File: config.mk
export PLATFORM = asap7
export DESIGN_NAME = core_run_ctrl_flat
export DESIGN_NICKNAME = d
export VERILOG_FILES = /design/src/rtl/core_ctrl_pkg.sv /design/src/rtl/core_run_ctrl_if.sv /design/src/rtl/core_step_cnt.sv /design/src/rtl/core_run_ctrl.sv /design/src/flat_wrapper.sv
export SDC_FILE = /design/constraint.sdc
export NUM_CORES = 1
export LEC_CHECK = 0
export BUFFER_PORTS_ARGS = -buffer_cell BUFx2_ASAP7_75t_R
export CAP_MARGIN = 20
export CORE_ASPECT_RATIO = 0.5
export CORE_MARGIN = 2
export CORE_UTILIZATION = 40
export CORNER = BC
export DETAILED_ROUTE_END_ITERATION = 8
export PLACE_DENSITY = 0.62
export REMOVE_ABC_BUFFERS = 1
export SLEW_MARGIN = 25
export SYNTH_ARGS = -nofsm -noshare
export SYNTH_HDL_FRONTEND = slang
export SYNTH_HIERARCHICAL = 1
export SYNTH_MINIMUM_KEEP_SIZE = 0
export SYNTH_SLANG_ARGS = --single-unit
export TNS_END_PERCENT = 1
File: constraint.sdc
# times in ps, capacitances in fF
create_clock -name clk -period 300 [get_ports clk]
set_clock_uncertainty 10 [all_clocks]
set_input_delay 90 -clock clk [delete_from_list [all_inputs] [get_ports clk]]
set_output_delay 90 -clock clk [all_outputs]
set_load 2 [all_outputs]
File: src/rtl/core_ctrl_pkg.sv
// Shared types for the core run controller:
// state encoding and command opcodes.
package core_ctrl_pkg;

  typedef enum logic [2:0] {
    S_IDLE,
    S_LAUNCH,
    S_RUN,
    S_HALTED,
    S_STEP
  } state_t;

  localparam logic [1:0] OP_NOP  = 2'b00;
  localparam logic [1:0] OP_RUN  = 2'b01;
  localparam logic [1:0] OP_HALT = 2'b10;
  localparam logic [1:0] OP_STEP = 2'b11;

endpackage

File: src/rtl/core_run_ctrl_if.sv
// Host/debug command channel with a
// valid/ready handshake.
interface core_run_ctrl_if #(
  parameter int STEP_W = 16
);

  logic              cmd_valid;
  logic              cmd_ready;
  logic [1:0]        cmd_op;
  logic [STEP_W-1:0] cmd_steps;

  modport master (
    output cmd_valid,
    output cmd_op,
    output cmd_steps,
    input  cmd_ready
  );

  modport slave (
    input  cmd_valid,
    input  cmd_op,
    input  cmd_steps,
    output cmd_ready
  );

endinterface

File: src/rtl/core_step_cnt.sv
// Unsigned STEP down-counter; holds at zero
// so a zero load never wraps.
module core_step_cnt #(
  parameter int STEP_W = 16
) (
  input  logic              clk,
  input  logic              rstn,
  input  logic              load,
  input  logic [STEP_W-1:0] load_val,
  input  logic              dec,
  output logic              last,
  output logic              zero
);

  logic [STEP_W-1:0] cnt;

  // load has priority over decrement
  always_ff @(posedge clk or negedge rstn) begin
    if (!rstn) begin
      cnt <= '0;
    end else if (load) begin
      cnt <= load_val;
    end else if (dec && (cnt != '0)) begin
      cnt <= cnt - 1'b1;
    end
  end

  assign zero = (cnt == '0);
  assign last = (cnt <= STEP_W'(1));

endmodule

File: src/rtl/core_run_ctrl.sv
// Run controller for the core FSM: RUN/HALT/STEP.
// Macro CORE_RUN_CTRL_CYCLE_CNT_EN adds cycle_count.
module core_run_ctrl
  import core_ctrl_pkg::*;
#(
  parameter int STEP_W = 16
) (
  input  logic                clk,
  input  logic                rstn,
  core_run_ctrl_if.slave      cmd,
  input  logic                ext_stall,
  input  logic                active,
  output logic                start,
  output logic                stall,
  output logic                halted,
  output logic                step_done,
  output logic [31:0]         cycle_count
);

  state_t            state;
  state_t            state_nx;
  logic              tgt_step;
  logic [STEP_W-1:0] steps_q;
  logic              arm;
  logic              arm_step;
  logic              cnt_load;
  logic [STEP_W-1:0] cnt_val;
  logic              cnt_dec;
  logic              cnt_last;
  logic              cnt_zero;
  logic              accept;

  assign cmd.cmd_ready = (state == S_IDLE)
                       | (state == S_RUN)
                       | (state == S_HALTED);
  assign accept  = cmd.cmd_valid & cmd.cmd_ready;
  assign start   = (state == S_LAUNCH);
  assign halted  = (state == S_HALTED);
  assign stall   = halted | ext_stall;
  assign cnt_dec = (state == S_STEP) & ~stall;

  core_step_cnt #(.STEP_W(STEP_W)) u_step_cnt (
    .clk      (clk),
    .rstn     (rstn),
    .load     (cnt_load),
    .load_val (cnt_val),
    .dec      (cnt_dec),
    .last     (cnt_last),
    .zero     (cnt_zero)
  );

  // next state, launch target capture, counter load
  always_comb begin
    state_nx = state;
    arm      = 1'b0;
    arm_step = 1'b0;
    cnt_load = 1'b0;
    cnt_val  = cmd.cmd_steps;
    case (state)
      S_IDLE: begin
        if (accept) begin
          unique case (cmd.cmd_op)
            OP_RUN: begin
              state_nx = S_LAUNCH;
              arm      = 1'b1;
            end
            OP_STEP: begin
              state_nx = S_LAUNCH;
              arm      = 1'b1;
              arm_step = 1'b1;
            end
            OP_HALT: state_nx = S_HALTED;
            OP_NOP:  ;
          endcase
        end
      end
      S_LAUNCH: begin
        if (!ext_stall) begin
          if (tgt_step) begin
            state_nx = S_STEP;
            cnt_load = 1'b1;
            cnt_val  = steps_q;
          end else begin
            state_nx = S_RUN;
          end
        end
      end
      S_RUN: begin
        if (accept) begin
          unique case (cmd.cmd_op)
            OP_HALT: state_nx = S_HALTED;
            OP_STEP: begin
              state_nx = S_STEP;
              cnt_load = 1'b1;
            end
            OP_RUN, OP_NOP: ;
          endcase
        end
      end
      S_HALTED: begin
        if (accept) begin
          unique case (cmd.cmd_op)
            OP_RUN:  state_nx = S_RUN;
            OP_STEP: begin
              state_nx = S_STEP;
              cnt_load = 1'b1;
            end
            OP_HALT, OP_NOP: ;
          endcase
        end
      end
      S_STEP: begin
        if (cnt_zero || (cnt_last && !stall)) begin
          state_nx = S_HALTED;
        end
      end
      default: state_nx = S_IDLE;
    endcase
  end

  // state register, launch target and step_done pulse
  always_ff @(posedge clk or negedge rstn) begin
    if (!rstn) begin
      state     <= S_IDLE;
      tgt_step  <= 1'b0;
      steps_q   <= '0;
      step_done <= 1'b0;
    end else begin
      state     <= state_nx;
      step_done <= (state == S_STEP)
                 & (state_nx == S_HALTED);
      if (arm) begin
        tgt_step <= arm_step;
        steps_q  <= cmd.cmd_steps;
      end
    end
  end

`ifdef CORE_RUN_CTRL_CYCLE_CNT_EN
  logic [31:0] cyc_q;

  // count cycles where the core really executes
  always_ff @(posedge clk or negedge rstn) begin
    if (!rstn) begin
      cyc_q <= '0;
    end else if (active && !stall) begin
      cyc_q <= cyc_q + 32'd1;
    end
  end

  assign cycle_count = cyc_q;
`else
  logic unused_active;
  assign unused_active = active;
  assign cycle_count   = '0;
`endif

endmodule

File: src/flat_wrapper.sv
// flat-port wrapper written by rule: the top's interface ports become plain ports
module core_run_ctrl_flat import core_ctrl_pkg::*;
#(
  parameter int STEP_W = 16
)
  (clk, rstn, ext_stall, active, start, stall, halted, step_done, cycle_count, cmd_cmd_valid, cmd_cmd_op, cmd_cmd_steps, cmd_cmd_ready);
  core_run_ctrl_if #(.STEP_W(STEP_W)) cmd_i ();
  input  logic clk;
  input  logic rstn;
  input  logic ext_stall;
  input  logic active;
  output logic start;
  output logic stall;
  output logic halted;
  output logic step_done;
  output logic [31:0] cycle_count;
  input wire logic [$bits(cmd_i.cmd_valid)-1:0] cmd_cmd_valid;
  input wire logic [$bits(cmd_i.cmd_op)-1:0] cmd_cmd_op;
  input wire logic [$bits(cmd_i.cmd_steps)-1:0] cmd_cmd_steps;
  output wire logic [$bits(cmd_i.cmd_ready)-1:0] cmd_cmd_ready;
  assign cmd_i.cmd_valid = cmd_cmd_valid;
  assign cmd_i.cmd_op = cmd_cmd_op;
  assign cmd_i.cmd_steps = cmd_cmd_steps;
  assign cmd_cmd_ready = cmd_i.cmd_ready;
  core_run_ctrl #(.STEP_W(STEP_W)) u_core (.clk(clk), .rstn(rstn), .cmd(cmd_i), .ext_stall(ext_stall), .active(active), .start(start), .stall(stall), .halted(halted), .step_done(step_done), .cycle_count(cycle_count));
endmodule
==> impl_metrics.tcl, run 1 <==
set metrics [dict create \
    routedWlPerCell_um 1.98 \
    yosysUniqueCellTypes 34 \
    clock_latency_ps 42 \
    tightest_slew_ps 125 \
    cts_root_buf "BUFx4" \
    hold_violations 0 \
    crit_required_ps 200 \
    yosysWarnings 34 \
    grt_remaining_overflow 0 \
    pin_count 60 \
    synth_area_sq_um 35.3 \
    wl_um 710 \
    cts_resized 0 \
    slew_violations 0 \
    fin_crit_sh_pct 86.3 \
    grt_usage_pct 4.63 \
    p_leak_nw 16.4 \
    via_per_inst 6.68 \
    drtPass1Iterations 3 \
    max_stage_delay_ps 62 \
    numCtsBuffers 5 \
    cts_hold_buf 0 \
    post-route-cell-area_sq_um 38.8 \
    cts_tree "built" \
    worst_slack_ps 41.1 \
    pwr-share-comb_pct 39.5 \
    crit_path_end_kind "primary output" \
    p_int_w 0.000598 \
    outcome "complete, no violations" \
    pre_cts_slack_ps 16.4 \
    hpwl_um 520 \
    path_class "flop to primary output" \
    cts_setup_buffers 0 \
    htree_levels 2 \
    max_cap_violations 0 \
    drive_gt1_share_pct 26.0 \
    fin_nets 333 \
    power_switching_w 0.000342 \
    die_x_um 17.3 \
    fin_crit_ps 259 \
    die_h_um 10.6 \
    cp_cell_sequence "INVx1, OA21x2, BUFx2" \
    gp_congestion 0.531 \
    port_buffers 26 \
    clk_path_buf_depth 2 \
    grt_pass1_wl_um 1130 \
    synthCells 254 \
    cts_num_sinks 37 \
    swShare_pct 36.4 \
    core-area_sq_um 85.7 \
    crit_path_top_delay_cell "DFFASRHQNx1" \
    setup_viol_count_final 0 \
    first_global_vias 2228 \
    clk_pin_slew_ps 17 \
    max_slew_margin_pct 60.8 \
    initial_core_util_pct 41.2 \
    synth_seq_cells 37 \
    drtAntennaViolNets 0 \
    grt_max_degree 38 \
    critPathLaunchType "flop" \
    ys_seq_area_share_pct 39.7 \
    rsz0062_at_grt "false" \
    fmax_mhz 3860 \
    vias 2398 \
    fin_tns_setup_ps 0 \
    peakVddDrop_uv 4080 \
    min-delay-path-class "flop to flop" \
    postPlaceCellArea_sq_um 37.7 \
    first_iter_violations 76 \
    dieArea_sq_um 184 \
    synthToLayoutAreaGrowth_pct 9.82 \
    worstPathMaxFanout 7 \
    floorplan.rows 24 \
    pwr-share-seq_pct 43.9 \
    remaining_drc_errors 0 \
    synth.avg_cell_area_sq_um 0.139 \
    crit_arrival_ps 159 \
    total_power_w 0.000940 \
    diodes 0 \
    pwr-share-clk_pct 16.6 \
    power.density_nw_per_um2 24200 \
]
==> cell families after synthesis <==
kind of cell	Yosys count	synth area share [%]
compound gates	77	25.6
xor+xnor	1	0.454
buf+inv	60	13.3
flops	37	39.7
other cells	3	0.371
simple gates	76	20.6
==> routing by layer <==
layer / vias to the layer above / wire length [um] / track usage [%] / share of wire [%]
M1: 902 / - / - / -
M2: 1338 / 317 / 11.3 / 45
M3: 135 / 283 / 7.56 / 40
M4: 23 / 81 / 2.31 / 11
M5: 0 / 28 / 1.52 / 3.9
M6: 0 / 0 / 0 / 0
M7: - / 0 / 0 / 0
==> cell type report <==
type | instances | area (sq um)
clock buffers | 8 | 1.09
multi-input cells | 154 | 16.5
repair buffers | 29 | 2.16
inverters | 14 | 0.627
well taps | 48 | 1.40
flip-flops and latches | 37 | 14.0
fillers | 454 | 46.9
tie cells | 69 | 3.02
==> cells in the final DEF, fill, tap and decap left out, types with 2 or more instances in the layout <==
| master | synthesis | layout |
|---|---|---|
| AND2x2 | 8 | 8 |
| AND2x4 | 2 | 2 |
| AND3x1 | 8 | 8 |
| AND4x1 | 5 | 5 |
| AND4x2 | 3 | 3 |
| AND5x1 | 2 | 2 |
| AO21x1 | 20 | 20 |
| AO21x2 | 20 | 20 |
| AO221x1 | 12 | 12 |
| AO32x1 | 3 | 3 |
| AOI211x1 | 10 | 10 |
| AOI21x1 | 2 | 2 |
| BUFx2 | 37 | 26 |
| BUFx3 | 3 | 3 |
| BUFx4 | 0 | 5 |
| BUFx8 | 0 | 2 |
| DFFASRHQNx1 | 37 | 37 |
| INVx1 | 13 | 13 |
| NAND2x1 | 9 | 9 |
| NOR2x1 | 31 | 31 |
| OA211x2 | 2 | 2 |
| OA21x2 | 4 | 4 |
| OAI21x1 | 2 | 2 |
| OR2x2 | 2 | 2 |
| OR3x1 | 3 | 3 |
| TIEHIx1 | 2 | 37 |
| TIELOx1 | 1 | 32 |
==> power groups by stage <==
stage / registers [W] / logic (W) / clock network, W
5_1_grt: 0.000420 / 0.000389 / 0.000163
6_report: 0.000413 / 0.000371 / 0.000156
2_1_floorplan: 0.000410 / 0.000315 / 0
3_3_place_gp: 0.000414 / 0.000364 / 0
4_1_cts: 0.000413 / 0.000371 / 0.000157
3_5_place_dp: 0.000418 / 0.000369 / 0
==> flip-flops by register name (all words and copies together) (netlist names) <==
name                   cells
u_core/step_done           1
u_core/tgt_step            1
u_core/state               3
u_core/steps_q            16
u_core/u_step_cnt/cnt     16
==> synthesized netlist by cell type <==
| cell | instances | area (sq um) |
|---|---|---|
| AND2x2 | 8 | 0.700 |
| AND2x4 | 2 | 0.292 |
| AND3x1 | 8 | 0.700 |
| AND4x1 | 5 | 0.510 |
| AND4x2 | 3 | 0.350 |
| AND5x1 | 2 | 0.233 |
| AND5x2 | 1 | 0.292 |
| AO21x1 | 20 | 1.75 |
| AO21x2 | 20 | 2.04 |
| AO221x1 | 12 | 1.75 |
| AO32x1 | 3 | 0.350 |
| AOI211x1 | 10 | 1.75 |
| AOI21x1 | 2 | 0.233 |
| AOI22x1 | 1 | 0.146 |
| BUFx12f | 2 | 0.525 |
| BUFx2 | 37 | 2.70 |
| BUFx3 | 3 | 0.262 |
| BUFx6f | 4 | 0.583 |
| DFFASRHQNx1 | 37 | 14.0 |
| INVx1 | 13 | 0.569 |
| INVx2 | 1 | 0.0583 |
| NAND2x1 | 9 | 0.787 |
| NOR2x1 | 31 | 2.71 |
| NOR3x1 | 1 | 0.160 |
| OA211x2 | 2 | 0.233 |
| OA21x2 | 4 | 0.408 |
| OAI21x1 | 2 | 0.233 |
| OAI22x1 | 1 | 0.146 |
| OR2x2 | 2 | 0.175 |
| OR3x1 | 3 | 0.262 |
| OR5x1 | 1 | 0.117 |
| TIEHIx1 | 2 | 0.0875 |
| TIELOx1 | 1 | 0.0437 |
| XNOR2x2 | 1 | 0.160 |
==> stage by stage <==
step                      std cells  util [%]  hold WS (ps)
after detailed placement        351      44.0          40.2
after global placement          351      44.0          39.4
after floorplan                 274         -          38.4
after CTS                       359      45.3          40.6
after global routing            359      45.3          41.7
final                           359      45.3          40.5
==> path summary, 6_finish.rpt <==
kind	slack (ps)	depth (start not counted)	from	to
setup / recovery	41	3	u_core/state[1]$_DFF_PN0_	cmd_cmd_ready
hold / removal	41	2	u_core/steps_q[14]$_DFFE_PN0P_	u_core/steps_q[14]$_DFFE_PN0P_
setup reg to reg	44	8	u_core/state[1]$_DFF_PN0_	u_core/u_step_cnt/cnt[11]$_DFFE_PN0P_
hold reg to reg	41	2	u_core/steps_q[14]$_DFFE_PN0P_	u_core/steps_q[14]$_DFFE_PN0P_
max in group asynchronous	196	1	rstn	u_core/steps_q[9]$_DFFE_PN0P_
min in group asynchronous	60	1	rstn	u_core/state[0]$_DFF_PN0_
==> worst max-delay path: cells and delay by family (launching register included) <==
family / cells / cell delay [ps]
buffers and inverters: 2 / 34
flip-flops: 1 / 62
AO/OA/AOI/OAI: 1 / 20
(Power assumes the default switching activity.)
==> run 2, diff against run 1 <==
--- a/config.mk
+++ b/config.mk
@@ -8,7 +8,6 @@
 export BUFFER_PORTS_ARGS = -buffer_cell BUFx2_ASAP7_75t_R
 export CAP_MARGIN = 20
 export CORE_ASPECT_RATIO = 0.5
-export CORE_MARGIN = 2
 export CORE_UTILIZATION = 40
 export CORNER = BC
 export DETAILED_ROUTE_END_ITERATION = 8
==> run 2 against run 1 <==
Critical endpoint is now stall; final cell count is 0.28% higher; cell area is 0.11% higher; largest power group unchanged; worst hold slack about the same; clock power about the same; critical path depth stayed put; count of clock-buffer cells in the layout did not move; utilization rose by 0.051 points; global-route usage is 1.5 points higher.
==> impl_metrics.tcl, run 2 (synthesis gave the netlist of run 1 again) <==
set metrics [dict create \
    rsz0062_at_grt "false" \
    via_per_inst 6.68 \
    cts_hold_buf 0 \
    crit_required_ps 200 \
    floorplan.rows 24 \
    routedWlPerCell_um 1.80 \
    pre_cts_slack_ps 20.5 \
    grt_max_degree 38 \
    path_class "flop to primary output" \
    max_cap_violations 0 \
    peakVddDrop_uv 4140 \
    cts_root_buf "BUFx4" \
    clk_pin_slew_ps 17 \
    wl_um 648 \
    hold_violations 0 \
    crit_path_end_kind "primary output" \
    drive_gt1_share_pct 26.3 \
    cts_setup_buffers 0 \
    min-delay-path-class "flop to flop" \
    slew_violations 0 \
    htree_levels 2 \
    first_global_vias 2316 \
    grt_pass1_wl_um 1060 \
    first_iter_violations 84 \
    worstPathMaxFanout 7 \
    fin_crit_ps 257 \
    die_x_um 15.3 \
    crit_arrival_ps 157 \
    fin_tns_setup_ps 0 \
    outcome "complete, no violations" \
    remaining_drc_errors 0 \
    cts_resized 0 \
    initial_core_util_pct 41.2 \
    cts_tree "built" \
    drtAntennaViolNets 0 \
    numCtsBuffers 5 \
    grt_usage_pct 6.15 \
    critPathLaunchType "flop" \
    core-area_sq_um 85.7 \
    p_leak_nw 16.5 \
    worst_slack_ps 42.6 \
    layout_common_cells "DFFASRHQNx1 (37), TIEHIx1 (37), TIELOx1 (32), NOR2x1 (31), BUFx2 (27)" \
    max_slew_margin_pct 59.7 \
    gp_congestion 0.540 \
    seqCellArea_sq_um 14.0 \
    wl_m4_um 83 \
    fin_nets 334 \
    vias 2404 \
    clk_path_buf_depth 2 \
    setup_viol_count_final 0 \
    clock_latency_ps 42 \
    diodes 0 \
    power.density_nw_per_um2 24100 \
    hpwl_um 466 \
    r2r-start "u_core/state[1]$_DFF_PN0_" \
    reg_top3 "u_core/steps_q: 16 flops, u_core/u_step_cnt/cnt: 16 flops, u_core/state: 3 flops" \
    hp-start "u_core/steps_q[0]$_DFFE_PN0P_" \
    dieArea_sq_um 132 \
    n_fill_cell 445 \
    wl_m3_um 275 \
    die_h_um 8.65 \
    port_buffers 26 \
    crit_start "u_core/state[1]$_DFF_PN0_" \
    cts_num_sinks 37 \
    pin_count 60 \
    fin_crit_sh_pct 85.8 \
    holdWs_ps 40.5 \
    wl_m2_um 265 \
    drtPass1Iterations 4 \
    tightest_slew_ps 129 \
    multi_input_area_sq_um 16.5 \
    synthToLayoutAreaGrowth_pct 9.94 \
    grt_remaining_overflow 0 \
    fmax_mhz 3880 \
]
==> run 2: report_power, final <==
part / leakage, nW / total (W) / switching [W] / internal (W)
Combinational: 11.3 / 0.000372 / 0.000177 / 0.000195
Clock: 0.881 / 0.000153 / 0.0000638 / 0.0000889
Sequential: 4.26 / 0.000413 / 0.000101 / 0.000312
==> run 2: area by class of cell <==
class                      count  share of cell area [%]
timing repair buffer          30                    5.78
clock buffer                   8                    2.70
multi-input combinational    154                    42.4
sequential                    37                    36.1
inverter                      14                    1.61
tie                           69                    7.77
tap                           48                    3.60
==> run 2: per-stage QoR <==
| stage | cells | cell area, sq um | util (%) | power [W] |
|---|---|---|---|---|
| after global placement | 352 | 37.8 | 44.1 | 0.000779 |
| final | 360 | 38.9 | 45.3 | 0.000938 |
| after CTS | 360 | 38.9 | 45.3 | 0.000939 |
| after global routing | 360 | 38.9 | 45.3 | 0.000968 |
| after floorplan | 274 | 34.2 | - | 0.000725 |
| after detailed placement | 352 | 37.8 | 44.1 | 0.000786 |
==> run 2: metal layers <==
layer | GRT usage, % | part of all wire [%] | vias to the layer above
M7 | 0 | 0 | -
M2 | 14.5 | 41 | 1341
M3 | 10.2 | 42 | 136
M4 | 3.43 | 13 | 23
M6 | 0 | 0 | 0
M5 | 2.34 | 3.7 | 0
M1 | - | - | 904
==> run 2: worst max-delay path, stage by stage, from the launching register on <==
cell and delay (ps):
DFFASRHQNx1 60, NOR2x1 21, AO21x1 18, BUFx2 15
==> run 2: final timing paths <==
kind                            cells past startpoint                              endpoint  slack, ps
worst min register to register                      2         u_core/steps_q[0]$_DFFE_PN0P_         41
min in group asynchronous                           1             u_core/state[0]$_DFF_PN0_         58
worst max register to register                      8  u_core/u_step_cnt/cnt[5]$_DFFE_PN0P_         52
max in group asynchronous                           1        u_core/steps_q[10]$_DFFE_PN0P_        194
worst max-delay path                                3                                 stall         43
worst min-delay path                                2         u_core/steps_q[0]$_DFFE_PN0P_         41
